===== src/rtl/imem_loader_pkg.sv =====
// Shared types and widths for the boot-time instruction-memory loader.
// Optional feature macro: IMEM_LOADER_CHECKSUM_EN (trailing XOR checksum byte).
package imem_loader_pkg;

  localparam int unsigned DEPTH_WORDS_DEFAULT = 64;
  localparam int unsigned CNT_W               = 16;
  localparam int unsigned WORD_W              = 32;
  localparam int unsigned BYTE_W              = 8;
  localparam int unsigned ADDR_W              = 32;
  localparam int unsigned SHIFT_W             = 3 * BYTE_W;

  typedef enum logic [2:0] {
    ST_IDLE,
    ST_CNT_LO,
    ST_CNT_HI,
    ST_PAYLOAD,
    ST_CHECK,
    ST_DONE,
    ST_ERROR
  } loader_state_t;

  // States in which the loader is willing to take a stream byte.
  function automatic logic takes_byte(loader_state_t s);
    return (s == ST_CNT_LO) || (s == ST_CNT_HI) || (s == ST_PAYLOAD) || (s == ST_CHECK);
  endfunction

endpackage


===== src/rtl/imem_loader_if.sv =====
// Byte-stream handshake plus instruction-memory write bus of the loader.
// Optional feature macro: IMEM_LOADER_CHECKSUM_EN (no effect on this file).
interface imem_loader_if;
  import imem_loader_pkg::*;

  logic              rx_valid;
  logic [BYTE_W-1:0] rx_data;
  logic              rx_ready;
  logic              imem_we;
  logic [ADDR_W-1:0] imem_addr;
  logic [WORD_W-1:0] imem_wdata;

  // Host side: sources the byte stream and observes memory writes.
  modport master (
    output rx_valid, rx_data,
    input  rx_ready, imem_we, imem_addr, imem_wdata
  );

  // Loader side.
  modport slave (
    input  rx_valid, rx_data,
    output rx_ready, imem_we, imem_addr, imem_wdata
  );

endinterface


===== src/rtl/imem_loader_word_assembler.sv =====
// Packs four accepted payload bytes (LSB first) into one 32-bit word.
// Optional feature macro: IMEM_LOADER_CHECKSUM_EN (no effect on this file).
module word_assembler
  import imem_loader_pkg::*;
(
  input  logic              clk,
  input  logic              reset,
  input  logic              clear,
  input  logic              byte_en,
  input  logic [BYTE_W-1:0] byte_in,
  output logic              word_done_c,
  output logic [WORD_W-1:0] wdata
);

  logic [SHIFT_W-1:0] shift_q;
  logic [1:0]         cnt_q;

  assign word_done_c = byte_en && (cnt_q == 2'd3);

  // Bytes shift in from the top so that after three bytes shift_q = {b2,b1,b0}.
  always_ff @(posedge clk or negedge reset) begin
    if (!reset) begin
      shift_q <= '0;
      cnt_q   <= '0;
      wdata   <= '0;
    end else if (clear) begin
      shift_q <= '0;
      cnt_q   <= '0;
    end else if (byte_en) begin
      cnt_q <= cnt_q + 2'd1;
      if (word_done_c) begin
        wdata <= {byte_in, shift_q};
      end else begin
        shift_q <= {byte_in, shift_q[SHIFT_W-1:BYTE_W]};
      end
    end
  end

endmodule


===== src/rtl/imem_loader.sv =====
// Boot loader: receives a counted byte image, writes it to imem from 0x0 and
// releases the core from reset once complete. Macro IMEM_LOADER_CHECKSUM_EN
// adds a trailing XOR checksum byte that must match before release.
module imem_loader
  import imem_loader_pkg::*;
#(
  parameter int unsigned DEPTH_WORDS = DEPTH_WORDS_DEFAULT
) (
  input  logic         clk,
  input  logic         reset,
  input  logic         restart,
  imem_loader_if.slave bus,
  output logic         core_reset,
  output logic         done,
  output logic         err
);

  loader_state_t     state_q, next_state;
  logic [CNT_W-1:0]  index_q, index_d;
  logic [CNT_W-1:0]  n_q, n_d;
  logic [CNT_W-1:0]  hdr_c;
  logic [BYTE_W-1:0] n_lo_q, n_lo_d;
  logic [ADDR_W-1:0] addr_q, addr_d;
  logic              rx_ready_q, rx_ready_d;
  logic              we_q, we_d;
  logic              done_d, err_d, core_reset_d;
  logic              accept_c, payload_byte_c, word_done_c, last_word_c;
  logic [WORD_W-1:0] wdata;
`ifdef IMEM_LOADER_CHECKSUM_EN
  logic [BYTE_W-1:0] csum_q, csum_d;
`endif

  // restart suppresses consumption of any byte presented alongside it
  assign accept_c       = bus.rx_valid && rx_ready_q && !restart;
  assign payload_byte_c = accept_c && (state_q == ST_PAYLOAD);
  assign last_word_c    = word_done_c && (index_q == (n_q - CNT_W'(1)));
  assign hdr_c          = {bus.rx_data, n_lo_q};

  word_assembler u_word_assembler (
    .clk         (clk),
    .reset       (reset),
    .clear       (restart),
    .byte_en     (payload_byte_c),
    .byte_in     (bus.rx_data),
    .word_done_c (word_done_c),
    .wdata       (wdata)
  );

  always_ff @(posedge clk or negedge reset) begin
    if (!reset) begin
      state_q <= ST_IDLE;
    end else begin
      state_q <= next_state;
    end
  end

  always_comb begin
    next_state = state_q;
    index_d    = index_q;
    n_d        = n_q;
    n_lo_d     = n_lo_q;
`ifdef IMEM_LOADER_CHECKSUM_EN
    csum_d     = csum_q;
`endif

    if (restart) begin
      next_state = ST_CNT_LO;
      index_d    = '0;
`ifdef IMEM_LOADER_CHECKSUM_EN
      csum_d     = '0;
`endif
    end else begin
      case (state_q)
        ST_IDLE: next_state = ST_CNT_LO;
        ST_CNT_LO: begin
          if (accept_c) begin
            n_lo_d     = bus.rx_data;
            next_state = ST_CNT_HI;
          end
        end
        ST_CNT_HI: begin
          if (accept_c) begin
            n_d = hdr_c;
            if ((hdr_c == '0) || (32'(hdr_c) > DEPTH_WORDS)) begin
              next_state = ST_ERROR;
            end else begin
              next_state = ST_PAYLOAD;
            end
          end
        end
        ST_PAYLOAD: begin
          if (accept_c) begin
`ifdef IMEM_LOADER_CHECKSUM_EN
            csum_d = csum_q ^ bus.rx_data;
`endif
            if (word_done_c) begin
              index_d = index_q + CNT_W'(1);
            end
            if (last_word_c) begin
`ifdef IMEM_LOADER_CHECKSUM_EN
              next_state = ST_CHECK;
`else
              next_state = ST_DONE;
`endif
            end
          end
        end
`ifdef IMEM_LOADER_CHECKSUM_EN
        ST_CHECK: begin
          if (accept_c) begin
            next_state = (bus.rx_data == csum_q) ? ST_DONE : ST_ERROR;
          end
        end
`endif
        default: next_state = state_q;
      endcase
    end

    // Registered outputs are computed from the state being entered.
    rx_ready_d   = !restart && takes_byte(next_state);
    we_d         = word_done_c;
    addr_d       = word_done_c ? ADDR_W'({index_q, 2'b00}) : addr_q;
    done_d       = (next_state == ST_DONE);
    err_d        = (next_state == ST_ERROR);
    core_reset_d = !((state_q == ST_DONE) && (next_state == ST_DONE));
  end

  always_ff @(posedge clk or negedge reset) begin
    if (!reset) begin
      index_q    <= '0;
      n_q        <= '0;
      n_lo_q     <= '0;
      addr_q     <= '0;
      rx_ready_q <= 1'b0;
      we_q       <= 1'b0;
      done       <= 1'b0;
      err        <= 1'b0;
      core_reset <= 1'b1;
    end else begin
      index_q    <= index_d;
      n_q        <= n_d;
      n_lo_q     <= n_lo_d;
      addr_q     <= addr_d;
      rx_ready_q <= rx_ready_d;
      we_q       <= we_d;
      done       <= done_d;
      err        <= err_d;
      core_reset <= core_reset_d;
    end
  end

`ifdef IMEM_LOADER_CHECKSUM_EN
  always_ff @(posedge clk or negedge reset) begin
    if (!reset) begin
      csum_q <= '0;
    end else begin
      csum_q <= csum_d;
    end
  end
`endif

  assign bus.rx_ready   = rx_ready_q;
  assign bus.imem_we    = we_q;
  assign bus.imem_addr  = addr_q;
  assign bus.imem_wdata = wdata;

endmodule


===== src/flat_wrapper.sv =====
// flat-port wrapper written by rule: the top's interface ports become plain ports
module imem_loader_flat import imem_loader_pkg::*;
#(
  parameter int unsigned DEPTH_WORDS = DEPTH_WORDS_DEFAULT
)
  (clk, reset, restart, core_reset, done, err, bus_rx_valid, bus_rx_data, bus_rx_ready, bus_imem_we, bus_imem_addr, bus_imem_wdata);
  imem_loader_if bus_i ();
  input  logic clk;
  input  logic reset;
  input  logic restart;
  output logic core_reset;
  output logic done;
  output logic err;
  input wire logic [$bits(bus_i.rx_valid)-1:0] bus_rx_valid;
  input wire logic [$bits(bus_i.rx_data)-1:0] bus_rx_data;
  output wire logic [$bits(bus_i.rx_ready)-1:0] bus_rx_ready;
  output wire logic [$bits(bus_i.imem_we)-1:0] bus_imem_we;
  output wire logic [$bits(bus_i.imem_addr)-1:0] bus_imem_addr;
  output wire logic [$bits(bus_i.imem_wdata)-1:0] bus_imem_wdata;
  assign bus_i.rx_valid = bus_rx_valid;
  assign bus_i.rx_data = bus_rx_data;
  assign bus_rx_ready = bus_i.rx_ready;
  assign bus_imem_we = bus_i.imem_we;
  assign bus_imem_addr = bus_i.imem_addr;
  assign bus_imem_wdata = bus_i.imem_wdata;
  imem_loader #(.DEPTH_WORDS(DEPTH_WORDS)) u_core (.clk(clk), .reset(reset), .restart(restart), .bus(bus_i), .core_reset(core_reset), .done(done), .err(err));
endmodule

===== config.mk =====
export PLATFORM = ihp-sg13g2
export DESIGN_NAME = imem_loader_flat
export DESIGN_NICKNAME = d
export VERILOG_FILES = /design/src/rtl/imem_loader_pkg.sv /design/src/rtl/imem_loader_if.sv /design/src/rtl/imem_loader_word_assembler.sv /design/src/rtl/imem_loader.sv /design/src/flat_wrapper.sv
export SDC_FILE = /design/constraint.sdc
export NUM_CORES = 1
export LEC_CHECK = 0
export BUFFER_PORTS_ARGS = -buffer_cell sg13g2_buf_2
export CAP_MARGIN = 20
export CORE_AREA = 20 20 165 168
export CTS_CLUSTER_DIAMETER = 40
export DETAILED_ROUTE_END_ITERATION = 8
export DIE_AREA = 0 0 185 188
export PLACE_DENSITY_LB_ADDON = 0.15
export REMOVE_ABC_BUFFERS = 1
export SETUP_SLACK_MARGIN = 0.3
export SLEW_MARGIN = 20
export SYNTH_ARGS = -nofsm -noshare
export SYNTH_HDL_FRONTEND = slang
export SYNTH_SLANG_ARGS = --single-unit

===== constraint.sdc =====
create_clock -name clk -period 3.97 [get_ports clk]
set_clock_uncertainty 0.05 [all_clocks]
set_input_delay 0.5955 -clock clk [delete_from_list [all_inputs] [get_ports clk]]
set_output_delay 0.5955 -clock clk [all_outputs]
set_load 0.005 [all_outputs]

===== ihp-sg13g2_excerpts/config.mk =====
# Excerpt of ihp-sg13g2/config.mk
# A value set with ?= is a default, which the design's own settings replace.
export DONT_USE_CELLS += \
sg13g2_lgcp_1 \
sg13g2_sighold \
sg13g2_slgcp_1 \
sg13g2_dfrbp_2
export MIN_ROUTING_LAYER    ?= Metal2
export MAX_ROUTING_LAYER    ?= Metal5

===== ihp-sg13g2_excerpts/tech.lef =====
# Excerpt of ihp-sg13g2/lef/sg13g2_tech.lef
LAYER Metal2
  TYPE ROUTING ;
  DIRECTION VERTICAL ;
  PITCH 0.48 ;
  WIDTH 0.20 ;
END Metal2
LAYER Metal3
  TYPE ROUTING ;
  DIRECTION HORIZONTAL ;
  PITCH 0.42 ;
  WIDTH 0.20 ;
END Metal3
LAYER Metal4
  TYPE ROUTING ;
  DIRECTION VERTICAL ;
  PITCH 0.48 ;
  WIDTH 0.20 ;
END Metal4
LAYER Metal5
  TYPE ROUTING ;
  DIRECTION HORIZONTAL ;
  PITCH 0.42 ;
  WIDTH 0.20 ;
END Metal5
# Excerpt of ihp-sg13g2/lef/sg13g2_stdcell.lef
SITE CoreSite
  CLASS CORE ;
  SIZE 0.48 BY 3.78 ;
END CoreSite

===== ihp-sg13g2_excerpts/setRC.tcl =====
# Excerpt of ihp-sg13g2/setRC.tcl
# kohm/um and pF/um, for estimates until the routed wires are extracted.
set_layer_rc -layer Metal2 -resistance 2.53519E-03 -capacitance 1.69121E-04
set_layer_rc -layer Metal3 -resistance 1.54329E-03 -capacitance 1.82832E-04
set_layer_rc -layer Metal4 -resistance 6.31424E-04 -capacitance 1.66454E-04
set_layer_rc -layer Metal5 -resistance 6.84051E-04 -capacitance 8.57431E-05
set_wire_rc -signal -resistance 2.07259E-03 -capacitance 1.73072E-04
set_wire_rc -clock -resistance 2.48603E-03 -capacitance 1.44812E-04

===== ihp-sg13g2_excerpts/cells.lib =====
/* Parts of the Liberty data used for synthesis and timing (excerpt, values as in the source). It
   holds, for a selection of cell families, the type with the most total area after synthesis of the
   first run. It also covers part of the worst setup path after synthesis of the first run. Some of
   that path's arcs have their delay table, in full. Everything else is left out. */
/* ihp-sg13g2/lib/sg13g2_stdcell_typ_1p20V_25C.lib */
library (sg13g2_stdcell_typ_1p20V_25C) {
  delay_model : table_lookup;
  capacitive_load_unit (1,pf);
  leakage_power_unit : "1pW";
  time_unit : "1ns";
  voltage_unit : "1V";
  nom_temperature : 25;
  nom_voltage : 1.2;
  operating_conditions (sg13g2_stdcell_typ_1p20V_25C) {
    process : 1;
    temperature : 25;
    voltage : 1.2;
  }
  lu_table_template (TIMING_DELAY_7x7ds1) {
    variable_1 : input_net_transition;
    variable_2 : total_output_net_capacitance;
  }
  cell (sg13g2_and4_1) {
    area : 14.5152;
    pin (X) {
      direction : "output";
      function : "(A*B*C*D)";
      timing () {
        related_pin : "C";
        timing_sense : positive_unate;
        timing_type : combinational;
        cell_rise (TIMING_DELAY_7x7ds1) {
          index_1 ("0.0186, 0.0966, 0.174, 0.3294, 0.6408, 1.263, 2.5074");
          index_2 ("0.001, 0.0234, 0.039, 0.0648, 0.108, 0.18, 0.3");
          values ( \
            "0.135677, 0.218892, 0.264012, 0.336482, 0.456441, 0.65585, 0.988265", \
            "0.163985, 0.247489, 0.292928, 0.36531, 0.48539, 0.684994, 1.01794", \
            "0.185561, 0.270213, 0.315775, 0.388469, 0.508559, 0.708161, 1.04128", \
            "0.219531, 0.307341, 0.353256, 0.42628, 0.546785, 0.74646, 1.07889", \
            "0.270197, 0.363509, 0.410133, 0.483019, 0.603446, 0.803371, 1.13614", \
            "0.337828, 0.445484, 0.495133, 0.56716, 0.688023, 0.887675, 1.21953", \
            "0.431613, 0.562597, 0.6174, 0.694354, 0.817206, 1.01706, 1.35046" \
          );
        }
      }
    }
    pin (A) {
      direction : "input";
      capacitance : 0.00236977;
      rise_capacitance : 0.0023564;
      fall_capacitance : 0.00238314;
    }
    pin (B) {
      direction : "input";
      capacitance : 0.00249579;
      rise_capacitance : 0.00253026;
      fall_capacitance : 0.00246131;
    }
    pin (C) {
      direction : "input";
      capacitance : 0.00249119;
      rise_capacitance : 0.00253497;
      fall_capacitance : 0.00244741;
    }
    pin (D) {
      direction : "input";
      capacitance : 0.00249915;
      rise_capacitance : 0.00255237;
      fall_capacitance : 0.00244592;
    }
  }
  cell (sg13g2_buf_1) {
    area : 7.2576;
    cell_leakage_power : 110.317;
    pin (X) {
      direction : "output";
      function : "A";
    }
    pin (A) {
      direction : "input";
      capacitance : 0.00226339;
      rise_capacitance : 0.00229273;
      fall_capacitance : 0.00223405;
    }
  }
  cell (sg13g2_dfrbpq_1) {
    area : 48.9888;
    cell_leakage_power : 510.516;
    pin (Q) {
      direction : "output";
      function : "IQ";
    }
    pin (CLK) {
      direction : "input";
      capacitance : 0.00276968;
      rise_capacitance : 0.00296935;
      fall_capacitance : 0.00253673;
    }
    pin (D) {
      direction : "input";
      capacitance : 0.00141962;
      rise_capacitance : 0.00140953;
      fall_capacitance : 0.00142972;
    }
    pin (RESET_B) {
      direction : "input";
      capacitance : 0.00508666;
      rise_capacitance : 0.00509659;
      fall_capacitance : 0.00507838;
    }
    ff (IQ,IQN) {
      clear : "RESET_B'";
      clocked_on : "CLK";
      next_state : "D";
    }
  }
  cell (sg13g2_mux2_1) {
    area : 18.144;
    cell_leakage_power : 246.339;
    pin (X) {
      direction : "output";
      function : "(!S*A0)+(S*A1)";
    }
    pin (A0) {
      direction : "input";
      capacitance : 0.00278055;
      rise_capacitance : 0.00282301;
      fall_capacitance : 0.00273808;
    }
    pin (A1) {
      direction : "input";
      capacitance : 0.00288461;
      rise_capacitance : 0.0029269;
      fall_capacitance : 0.00284232;
    }
    pin (S) {
      direction : "input";
      capacitance : 0.00505031;
      rise_capacitance : 0.00509659;
      fall_capacitance : 0.00500403;
    }
  }
  cell (sg13g2_nand2_1) {
    area : 7.2576;
    cell_leakage_power : 81.2456;
    pin (Y) {
      direction : "output";
      function : "!(A*B)";
    }
    pin (A) {
      direction : "input";
      capacitance : 0.00288593;
      rise_capacitance : 0.00292764;
      fall_capacitance : 0.00284422;
    }
    pin (B) {
      direction : "input";
      capacitance : 0.00297812;
      rise_capacitance : 0.00309603;
      fall_capacitance : 0.0028602;
    }
  }
  cell (sg13g2_nand3_1) {
    area : 9.072;
    pin (Y) {
      direction : "output";
      function : "!(A*B*C)";
      timing () {
        related_pin : "C";
        timing_sense : negative_unate;
        timing_type : combinational;
        cell_fall (TIMING_DELAY_7x7ds1) {
          index_1 ("0.0186, 0.0966, 0.174, 0.3294, 0.6408, 1.263, 2.5074");
          index_2 ("0.001, 0.0234, 0.039, 0.0648, 0.108, 0.18, 0.3");
          values ( \
            "0.0571511, 0.192513, 0.285443, 0.439264, 0.696317, 1.12471, 1.839", \
            "0.0828929, 0.223763, 0.317191, 0.471129, 0.728545, 1.15743, 1.87152", \
            "0.099889, 0.250183, 0.344842, 0.499122, 0.756678, 1.18554, 1.8998", \
            "0.123249, 0.295429, 0.395541, 0.55316, 0.811579, 1.24064, 1.95658", \
            "0.153729, 0.37037, 0.482429, 0.65214, 0.919915, 1.35218, 2.06685", \
            "0.191117, 0.4857, 0.621321, 0.817591, 1.11162, 1.56554, 2.29138", \
            "0.248953, 0.650458, 0.832689, 1.07665, 1.42319, 1.93123, 2.70611" \
          );
        }
      }
    }
    pin (A) {
      direction : "input";
      capacitance : 0.00287977;
      rise_capacitance : 0.00291574;
      fall_capacitance : 0.0028438;
    }
    pin (B) {
      direction : "input";
      capacitance : 0.00300949;
      rise_capacitance : 0.00311491;
      fall_capacitance : 0.00290407;
    }
    pin (C) {
      direction : "input";
      capacitance : 0.00297917;
      rise_capacitance : 0.00310025;
      fall_capacitance : 0.00285809;
    }
  }
}

[Cells and area after synthesis of the first run, for the excerpt's cell types]
Cells by type
  dfrbpq_1: count 122, area 5976.6 µm²
  mux2_1: count 73, area 1324.5 µm²
  nand2_1: count 69, area 500.8 µm²
  buf_1: count 51, area 370.1 µm²
  nand3_1: count 12, area 108.9 µm²
  and4_1: count 4, area 58.1 µm²
  other types (28): count 181, area 1946.8 µm²
  all cells: count 512, area 10285.8 µm²

[Cell delays on the worst setup path before layout of the first run]
Ideal clock, no wire load.
Start of the path
  path kind: input -> register
  input arrival: 0.5955 ns
Arcs
  nand3b_1: timing arc A_N->Y, transitions fall->fall, slew at the input 0.0000 ns, output load 0.0022 pF, arc delay 0.0762 ns, output arrival 0.6717 ns
  buf_1: timing arc A->X, transitions fall->fall, slew at the input 0.0481 ns, output load 0.0146 pF, arc delay 0.0988 ns, output arrival 0.7706 ns
  nor4_1: timing arc B->Y, transitions fall->rise, slew at the input 0.0545 ns, output load 0.0077 pF, arc delay 0.2030 ns, output arrival 0.9735 ns
  buf_1: timing arc A->X, transitions rise->rise, slew at the input 0.1922 ns, output load 0.0262 pF, arc delay 0.1824 ns, output arrival 1.1560 ns
  and4_1: timing arc C->X, transitions rise->rise, slew at the input 0.1162 ns, output load 0.0113 pF, arc delay 0.2080 ns, output arrival 1.3640 ns
  nand3_1: timing arc C->Y, transitions rise->fall, slew at the input 0.0720 ns, output load 0.0050 pF, arc delay 0.1000 ns, output arrival 1.4639 ns
  xor2_1: timing arc B->X, transitions fall->fall, slew at the input 0.0789 ns, output load 0.0028 pF, arc delay 0.1102 ns, output arrival 1.5741 ns
  nor2_1: timing arc B->Y, transitions fall->rise, slew at the input 0.0487 ns, output load 0.0014 pF, arc delay 0.0468 ns, output arrival 1.6209 ns
At the end point
  data arrival time: 1.6209 ns
  data required time: 3.7978 ns
  setup slack: 2.1770 ns

==> results.py, run 1 <==
metrics = {
    "status": {
        "run_status": "finished with violations",
        "violations": "fanout limit",
    },
    "clock_network": {
        "clk_latency_ns": 0.36,
        "cts_tree": "done",
        "cts_buffers": 49,
        "clk_pin_slew_ns": 0.02,
        "ctsResizeCount": 0,
        "clkSinkCount": 122,
        "root_buffer": "buf_8",
        "holdBufCountCts": 0,
        "clk_path_buf_depth": 3,
        "cts_setup_buffers": 0,
        "cts-htree-levels": 5,
    },
    "sta": {
        "drv_fanout": 1,
        "slew_violations": 0,
        "fin_crit_sh": 0.603,
        "worst_slack_ns": 1.58,
        "final-setup-viol-count": 0,
        "relSlewSlack": 0.613,
        "min_period_ns": 2.39,
        "rsz0062_at_grt": "false",
        "finalSetupTns_ns": 0,
        "fmax_mhz": 418,
        "worstMarginPinSlew_ns": 0.970,
        "finalHoldViolCount": 0,
    },
    "pwr": {
        "intPower_mw": 2.96,
        "power_mw": 3.53,
        "ir_drop_uv": 5630,
        "p_comb_frac": 0.037,
        "power.leakage_nw": 611,
        "p_clk_frac": 0.471,
        "power_frac_seq": 0.493,
        "switching_share": 0.159,
        "power.switching_mw": 0.563,
        "p_per_area_nw_per_um2": 284,
    },
    "routing": {
        "routedWlPerCell_um": 28.0,
        "drc_errors": 0,
        "drt-metal2-wl_um": 9260,
        "drtAntennaViolNets": 0,
        "vias": 3897,
        "vias_per_cell": 6.07,
        "wl_metal3_um": 8490,
        "drtPass1Iterations": 4,
        "drtIter0Drc": 124,
        "routed_wl_um": 18000,
        "dr_wl_metal4_um": 246,
    },
    "critical_path": {
        "arrival_ns": 2.58,
        "crit_top_cell": "buf_1",
        "path_buf_inv": 3,
        "required_ns": 4.16,
        "start_kind": "primary input",
        "cp_cell_sequence": "buf_2 > nand3b_1 > nor4_1 > buf_1 > buf_1 > nand4_1 > xor2_1 > nor2_1",
        "cp-end-kind": "register",
        "cpPeakStageDelay_ns": 0.82,
        "crit_family": "simple AND/OR/NAND/NOR gates",
        "crit_fanout": 8,
        "cp_slowest_cell": "nor4_1",
        "critical_path_class": "primary input to register",
    },
    "floorplan": {
        "dieArea_um2": 34800,
        "die_x_um": 185,
        "nWellTaps": 0,
        "core.rowCount": 38,
        "die_height_um": 188,
        "initial_core_util": 0.496,
        "coreArea_um2": 20800,
        "io_pins": 81,
    },
    "logic_synthesis": {
        "syn_area_um2": 10300,
        "syn_area_per_cell_um2": 20.1,
        "yosysTopAreaCell": "dfrbpq_1",
        "synth_warnings": 1,
        "synth-seq-area-share": 0.581,
        "synth-seq-cells": 122,
        "synth.top_cells.by_area": "dfrbpq_1 (58%), mux2_1 (13%), nand2_1 (4.9%)",
        "synth_ff_type": "dfrbpq_1",
        "yosysUniqueCellTypes": 34,
        "synth_top_area_frac": 0.581,
        "netlist_instances": 512,
    },
    "place": {
        "place_ws_ns": 1.18,
        "dp_cells": 587,
        "portBuffers": 64,
        "place_congestion": 0.530,
        "place_hpwl_um": 13300,
    },
    "global_routing": {
        "grt.total_usage": 0.0702,
        "grt_max_degree": 17,
        "metal2_usage": 0.167,
        "antenna_found_initial": 0,
        "use_metal3": 0.119,
        "grt_pass1_vias": 4171,
        "grt.metal4_usage": 0,
        "grt_pass1_wl_um": 28100,
        "grt_overflow": 0,
        "top_usage_layer": "Metal2",
    },
    "cells_and_area": {
        "nets": 650,
        "fillers": 1024,
        "area_delta_synth_final_pct": 20.7,
        "final_core_util": 0.598,
        "drive_gt1_frac": 0.184,
        "stdcell_count": 642,
        "diodes": 0,
    },
    "worst_hold_path": {
        "hp-class": "register to register",
    },
    "run": {
        "drv_cap": 0,
    },
}
-- stage by stage --
step / instance area, um2 / hold slack (ns)
after CTS: 12400 / 0.251
final: 12400 / 0.246
after global placement: 10900 / 0.238
after floorplan: 9920 / 0.221
after detailed placement: 10900 / 0.244
after global routing: 12400 / 0.265
-- power by group through the flow --
stage | Combinational, mW | Sequential [mW] | Clock, mW
2_1_floorplan | 0.0778 | 1.74 | 0
3_3_place_gp | 0.127 | 1.75 | 0
3_5_place_dp | 0.129 | 1.75 | 0
4_1_cts | 0.130 | 1.74 | 1.68
5_1_grt | 0.143 | 1.74 | 1.74
6_report | 0.129 | 1.74 | 1.66
-- layout make-up --
class / count / area, um2 / area share
clock buffer: 49 / 1500 / 0.121
inverter: 10 / 54.4 / 0.00439
clock inverter: 6 / 32.7 / 0.00263
sequential: 122 / 5980 / 0.482
timing repair buffer: 115 / 951 / 0.0766
multi-input combinational: 324 / 3780 / 0.304
tie: 16 / 116 / 0.00936
-- synth_stat cells (4+ instances only) --
cell type	count
or2_1	4
nor2b_1	9
buf_1	51
nor3_1	4
inv_1	10
nand3_1	12
o21ai_1	9
nand2_1	69
and2_1	5
mux2_1	73
xnor2_1	16
nand4_1	10
dfrbpq_1	122
and3_1	4
a21oi_1	30
and4_1	4
nor2_1	27
nand3b_1	5
nor4_1	9
xor2_1	16
-- worst reg2reg max path: cells and delay by family (launching register included) --
family        cells  stage delay [ns]
flops             1             0.18
simple gates      4             1.25
xor+xnor          1             0.13
buf+inv           2             0.51
-- path summary, 6_finish.rpt --
kind	startpoint	endpoint	slack [ns]	cells after the start
worst max-delay path	restart	u_core.index_q[3]	1.58	8
min in group asynchronous	reset	u_core.u_word_assembler.cnt_q[0]	0.42	1
worst min register to register	u_core.u_word_assembler.shift_q[6]	u_core.u_word_assembler.shift_q[6]	0.25	2
worst max register to register	u_core.bus.rx_ready	u_core.index_q[3]	1.72	7
max in group asynchronous	reset	u_core.u_word_assembler.wdata[4]	2.51	5
worst min-delay path	u_core.u_word_assembler.shift_q[6]	u_core.u_word_assembler.shift_q[6]	0.25	2
-- cell usage in the layout (no fill, tap or decap), drive strengths merged --
| cell type | count |
|---|---|
| nand3b | 5 |
| xor2 | 16 |
| nor3 | 5 |
| and4 | 4 |
| tielo | 16 |
| nor4 | 11 |
| nand4 | 10 |
| a21o | 3 |
| or2 | 4 |
| and3 | 4 |
| inv | 16 |
| nand2b | 2 |
| nor2b | 9 |
| a221oi | 3 |
| buf | 164 |
| or3 | 2 |
| nand2 | 70 |
| mux2 | 73 |
| a22oi | 2 |
| or4 | 2 |
| o21ai | 9 |
| and2 | 5 |
| nand3 | 12 |
| nor2 | 27 |
| dfrbpq | 122 |
| xnor2 | 16 |
| a21oi | 30 |
-- registers in the layout, indices dropped and copies added (netlist names), 2 cells and up --
signal,cells
u_core.u_word_assembler.wdata,32
u_core.u_word_assembler.shift_q,24
u_core.bus.imem_addr,16
u_core.n_q,16
u_core.n_lo_q,8
u_core.u_word_assembler.cnt_q,2
u_core.state_q,3
u_core.index_q,16
-- cell families (layout without fill, tap and decap cells) --
kind of cell,Yosys count,after routing,share of synthesized area
mux,73,73,0.129
other cells,1,16,0.000706
compound gates,47,47,0.0444
xor+xnor,32,32,0.0452
flops,122,122,0.581
simple gates,172,172,0.149
buf+inv,65,180,0.0512
-- routing by layer --
layer   vias up  share of wire
Metal1     2062              -
Metal4        0          0.014
Metal2     1796           0.51
Metal5        -              0
Metal3       39           0.47
Power figures use the tool's default switching activity.
==> inputs of run 2 (changes only) <==
==> constraint.sdc (replaced) <==
create_clock -name clk -period 2.5 [get_ports clk]
set_clock_uncertainty 0.05 [all_clocks]
set_input_delay 0.375 -clock clk [delete_from_list [all_inputs] [get_ports clk]]
set_output_delay 0.375 -clock clk [all_outputs]
set_load 0.005 [all_outputs]
==> run 2 against run 1 <==
  * The flow still finishes with violations (fanout limit)
  * Sequential share of layout area fell by 0.063 points
  * Cell count rose by 0.16%
  * First-iteration DRC count rose by 36%
  * Worst hold slack got worse by 0.12 ns
  * Die area did not move
  * Design area rose by 0.13%
  * Core utilization rose by 0.079 points
  * Clock power rose by 59%
  * Critical path type is now register to register
  * Largest cell class unchanged
  * Highest routed layer unchanged
==> results.py, run 2 (same netlist as run 1, synthesis figures left out) <==
metrics = {
    "critical_path": {
        "cp_cell_sequence": "nor4_2 > nand3_1 > a21o_1 > a221oi_1 > nand4_1 > a21o_1",
        "start_kind": "register",
        "crit_family": "simple AND/OR/NAND/NOR gates",
        "crit_top_cell": "a21o_1",
        "crit_fanout": 8,
        "cp-end-kind": "register",
        "path_buf_inv": 0,
        "cpPeakStageDelay_ns": 0.37,
        "critical_path_class": "register to register",
        "required_ns": 2.69,
        "cp_slowest_cell": "nor4_2",
        "arrival_ns": 2.06,
    },
    "floorplan": {
        "initial_core_util": 0.496,
        "die_x_um": 185,
        "nWellTaps": 0,
        "dieArea_um2": 34800,
        "io_pins": 81,
        "core.rowCount": 38,
        "die_height_um": 188,
        "coreArea_um2": 20800,
    },
    "sta": {
        "fin_crit_sh": 0.749,
        "hold_ws_ns": 0.124,
        "rsz0062_at_grt": "false",
        "min_period_ns": 1.87,
        "final-setup-viol-count": 0,
        "finalHoldViolCount": 0,
        "slew_violations": 0,
        "drv_fanout": 1,
        "relSlewSlack": 0.812,
        "fmax_mhz": 534,
        "worst_slack_ns": 0.627,
        "worstMarginPinSlew_ns": 0.471,
    },
    "place": {
        "place_hpwl_um": 13500,
        "dpl-instance-area_um2": 10900,
        "place_ws_ns": 0.420,
        "place_congestion": 0.528,
        "portBuffers": 64,
    },
    "routing": {
        "drtPass1Iterations": 4,
        "drtAntennaViolNets": 0,
        "routedWlPerCell_um": 28.7,
        "vias_per_cell": 6.08,
        "drc_errors": 0,
        "drtIter0Drc": 169,
        "vias": 3912,
        "routed_wl_um": 18400,
    },
    "global_routing": {
        "antenna_found_initial": 0,
        "grt_max_degree": 17,
        "grt_pass1_vias": 4248,
        "grt_pass1_wl_um": 28900,
        "grt.total_usage": 0.0719,
        "grt_overflow": 0,
    },
    "cells_and_area": {
        "stdcell_area_um2": 12400,
        "reg_top3": "u_core.u_word_assembler.wdata: 32 flops, u_core.u_word_assembler.shift_q: 24 flops",
        "final_common_cell": "dfrbpq_1",
        "regMostFlops": "u_core.u_word_assembler.wdata",
        "final_core_util": 0.599,
        "largest_reg_flops": 32,
        "nets": 651,
        "drive_gt1_frac": 0.187,
        "diodes": 0,
        "final_cell_mix": "dfrbpq_1 (122), mux2_1 (73), nand2_1 (69)",
        "area_delta_synth_final_pct": 20.8,
    },
    "run": {
        "drv_cap": 0,
    },
    "clock_network": {
        "holdBufCountCts": 0,
        "cts-htree-levels": 5,
        "ctsResizeCount": 0,
        "cts_setup_buffers": 0,
        "cts_buffers": 49,
        "clk_pin_slew_ns": 0.02,
        "root_buffer": "buf_8",
        "cts_tree": "done",
        "clk_path_buf_depth": 3,
        "clkSinkCount": 122,
        "clk_latency_ns": 0.36,
    },
    "worst_hold_path": {
        "hp-class": "primary input to register",
    },
    "pwr": {
        "ir_drop_uv": 8640,
        "power_mw": 5.61,
        "power.leakage_nw": 608,
        "p_per_area_nw_per_um2": 451,
    },
    "status": {
        "violations": "fanout limit",
        "run_status": "finished with violations",
    },
}
## run 2: changes by cell type in the layout (fill, tap and decap cells not counted)
| cell | change |
|---|---|
| buf_4 | +1 |
| buf_1 | -1 |
| buf_2 | +1 |
## run 2: through the flow
step                TNS, ns  std cells
floorplan           -151.22        472
global placement          0        588
detailed placement        0        588
CTS                       0        643
global route              0        643
finish                    0        643
## run 2: path summary, 6_finish.rpt
check | start | depth (start not counted) | slack (ns) | endpoint
max | u_core.n_q[1] | 6 | 0.63 | u_core.state_q[1]
min | restart | 2 | 0.12 | u_core.u_word_assembler.shift_q[23]
max reg2reg | u_core.n_q[1] | 6 | 0.63 | u_core.state_q[1]
min reg2reg | u_core.u_word_assembler.shift_q[5] | 2 | 0.24 | u_core.u_word_assembler.shift_q[5]
max in group asynchronous | reset | 4 | 1.46 | u_core.bus.imem_addr[7]
min in group asynchronous | reset | 2 | 0.37 | u_core.n_q[13]
## run 2: final cells by class
class                           instances  area (um2)
Tie cell                               16         116
Inverter                               10        54.4
Sequential cell                       122        5980
Fill cell                            1035        8330
Clock inverter                          6        32.7
Timing Repair Buffer                  116         967
Clock buffer                           49        1500
Multi-Input combinational cell        324        3780
## run 2: power by group
group	internal (mW)	total, mW	switching [mW]
combinational	0.0890	0.209	0.120
clock	1.90	2.64	0.740
sequential	2.72	2.76	0.0414
## run 2: routing by layer
layer / routed length, um / share of wire / global-route usage / up-vias
Metal4: 120 / 0.0065 / 0 / 0
Metal1: - / - / - / 2068
Metal2: 9550 / 0.52 / 0.168 / 1815
Metal3: 8770 / 0.48 / 0.123 / 29
Metal5: 0 / 0 / 0 / -
==> inputs of run 3 (changes only) <==
==> constraint.sdc (replaced) <==
create_clock -name clk -period 1.58 [get_ports clk]
set_clock_uncertainty 0.05 [all_clocks]
set_input_delay 0.237 -clock clk [delete_from_list [all_inputs] [get_ports clk]]
set_output_delay 0.237 -clock clk [all_outputs]
set_load 0.005 [all_outputs]
==> run 3 against run 2 <==
  * The run still ends with fanout limit unresolved
  * Global-route usage rose by 0.42 points
  * Count of clock-buffer cells in the layout unchanged
  * Combinational power increased by 130%
  * Setup slack got worse by 0.52 ns
  * Sequential power grew 58%
  * Flip-flop and latch count stayed put
  * Sequential share of layout area shrank 6.6 points
==> results.py, run 3 (same netlist as run 1, synthesis figures left out) <==
metrics = {
    "sta": {
        "final-setup-viol-count": 0,
        "slew_violations": 0,
        "min_period_ns": 1.47,
        "relSlewSlack": 0.898,
        "rsz0062_at_grt": "true",
        "finalSetupTns_ns": 0,
        "drv_fanout": 1,
        "worst_slack_ns": 0.112,
        "worstMarginPinSlew_ns": 0.255,
        "finalHoldViolCount": 0,
        "fmax_mhz": 681,
        "fin_crit_sh": 0.929,
    },
    "status": {
        "run_status": "finished with violations",
        "violations": "fanout limit",
    },
    "clock_network": {
        "cts-htree-levels": 5,
        "root_buffer": "buf_8",
        "cts_buffers": 49,
        "clk_pin_slew_ns": 0.02,
        "clk_latency_ns": 0.36,
        "clk_path_buf_depth": 3,
        "cts_tree": "done",
        "clkSinkCount": 122,
    },
    "critical_path": {
        "worstSetupStartpoint": "u_core.bus.rx_ready",
        "rr_endpoint": "u_core.u_word_assembler.shift_q[23]",
        "ff2ff_path_depth": 11,
        "cp_slowest_cell": "dfrbpq_1",
        "critical_path_class": "register to register",
        "arrival_ns": 1.65,
        "worstReg2RegStart": "u_core.bus.rx_ready",
        "cpPeakStageDelay_ns": 0.19,
        "crit_fanout": 8,
        "r2r_slack_ns": 0.11,
        "start_kind": "register",
        "crit_top_cell": "buf_1",
        "cp-end-kind": "register",
        "cp_cell_sequence": "nand3b_1 > buf_1 > buf_2 > buf_8 > buf_1 > nor3_2 > and2_2 > buf_16 > buf_1 > nand2_2 > a21oi_2",
        "cp-endpoint": "u_core.u_word_assembler.shift_q[23]",
        "required_ns": 1.76,
    },
    "global_routing": {
        "grt_pass1_vias": 4449,
        "grt_pass1_wl_um": 30600,
        "grt_overflow": 0,
        "grt_max_degree": 17,
        "antenna_found_initial": 0,
        "grt.total_usage": 0.0761,
    },
    "pwr": {
        "ir_drop_uv": 5680,
        "power.leakage_nw": 540,
        "p_per_area_nw_per_um2": 626,
    },
    "cells_and_area": {
        "area_delta_synth_final_pct": 40.2,
        "diodes": 0,
        "final_cell_mix": "dfrbpq_1 (121), buf_2 (82), mux2_1 (73)",
        "drive_gt1_frac": 0.370,
        "reg_top3": "u_core.u_word_assembler.wdata: 32 flops, u_core.u_word_assembler.shift_q: 24 flops",
        "largest_reg_flops": 32,
        "regMostFlops": "u_core.u_word_assembler.wdata",
        "final_common_cell": "dfrbpq_1",
        "nets": 724,
    },
    "floorplan": {
        "dieArea_um2": 34800,
        "die_x_um": 185,
        "nWellTaps": 0,
        "coreArea_um2": 20800,
        "initial_core_util": 0.496,
        "io_pins": 81,
        "die_height_um": 188,
        "core.rowCount": 38,
    },
    "routing": {
        "vias": 4289,
        "drc_errors": 0,
        "routed_wl_um": 20800,
        "drtPass1Iterations": 4,
        "routedWlPerCell_um": 29.0,
        "drtAntennaViolNets": 0,
        "vias_per_cell": 5.99,
        "drtIter0Drc": 200,
    },
    "place": {
        "portBuffers": 64,
        "place_hpwl_um": 13700,
        "place_ws_ns": -0.0786,
        "place_congestion": 0.534,
    },
    "run": {
        "drv_cap": 0,
    },
    "worst_hold_path": {
        "hp-class": "primary input to register",
    },
}
run 3: cell count changes in the layout (fill, tap and decap cells not counted), moves of 19 or more:
| cell | change |
|---|---|
| buf_16 | +19 |
| a21oi_2 | +23 |
| nand2_2 | +53 |
| nand2_1 | -53 |
| buf_1 | +20 |
| a21oi_1 | -23 |
run 3: critical path: cells and delay by family (launching register included):
kind / cells / cell delay [ns]
flops: 1 / 0.19
simple gates: 4 / 0.46
buf+inv: 6 / 0.53
compound gates: 1 / 0.09
run 3: metrics by stage:
step	hold slack (ns)	util	cells	instance area, um2	total power, mW
5_1_grt	0.0318	0.695	716	14400	9.28
6_report	0.0431	0.695	716	14400	9.03
3_3_place_gp	0.238	0.540	626	11200	4.75
4_1_cts	0.0396	0.632	699	13100	8.99
2_1_floorplan	0.221	-	472	9920	4.58
3_5_place_dp	0.241	0.540	626	11200	4.76
run 3: routing by layer:
layer,vias up,GRT usage,routed length (um)
Metal1,2218,-,-
Metal3,64,0.128,9430
Metal4,0,0,321
Metal5,-,0,0
Metal2,2007,0.182,11000
run 3: timing repair:
item | 4_1_cts | 5_1_grt
setup buffers | 18 | 17
gates cloned | 0 | 0
pin swaps | 14 | 31
endpoints found under the hold margin | 0 | 0
hold buffers | 0 | 0
resized for setup | 49 | 143
setup endpoints to repair | 105 | 100
run 3: cell type report:
cell class                      instances  area (um2)
Fill cell                             879        6340
Sequential cell                       122        5980
Multi-Input combinational cell        324        4200
Timing Repair Buffer                  189        2530
Clock buffer                           49        1500
Tie cell                               16         116
Inverter                               10        54.4
Clock inverter                          6        32.7
run 3: worst min-delay path by stage:
stage / start / to / slack [ns] / cells after the start
2_1_floorplan: u_core.u_word_assembler.shift_q[0] / u_core.u_word_assembler.shift_q[0] / 0.22 / 2
6_report: bus_rx_data[3] / u_core.u_word_assembler.shift_q[19] / 0.04 / 3
3_3_place_gp: u_core.u_word_assembler.shift_q[2] / u_core.u_word_assembler.shift_q[2] / 0.24 / 2
3_5_place_dp: u_core.bus.imem_addr[2] / u_core.bus.imem_addr[2] / 0.24 / 2
5_1_grt: bus_rx_data[3] / u_core.u_word_assembler.shift_q[19] / 0.03 / 3
4_1_cts: bus_rx_data[7] / u_core.u_word_assembler.shift_q[23] / 0.04 / 3
run 3: power breakdown:
| group | internal (mW) | switching (mW) |
|---|---|---|
| clock | 3.01 | 1.20 |
| sequential | 4.30 | 0.0520 |
| combinational | 0.224 | 0.249 |
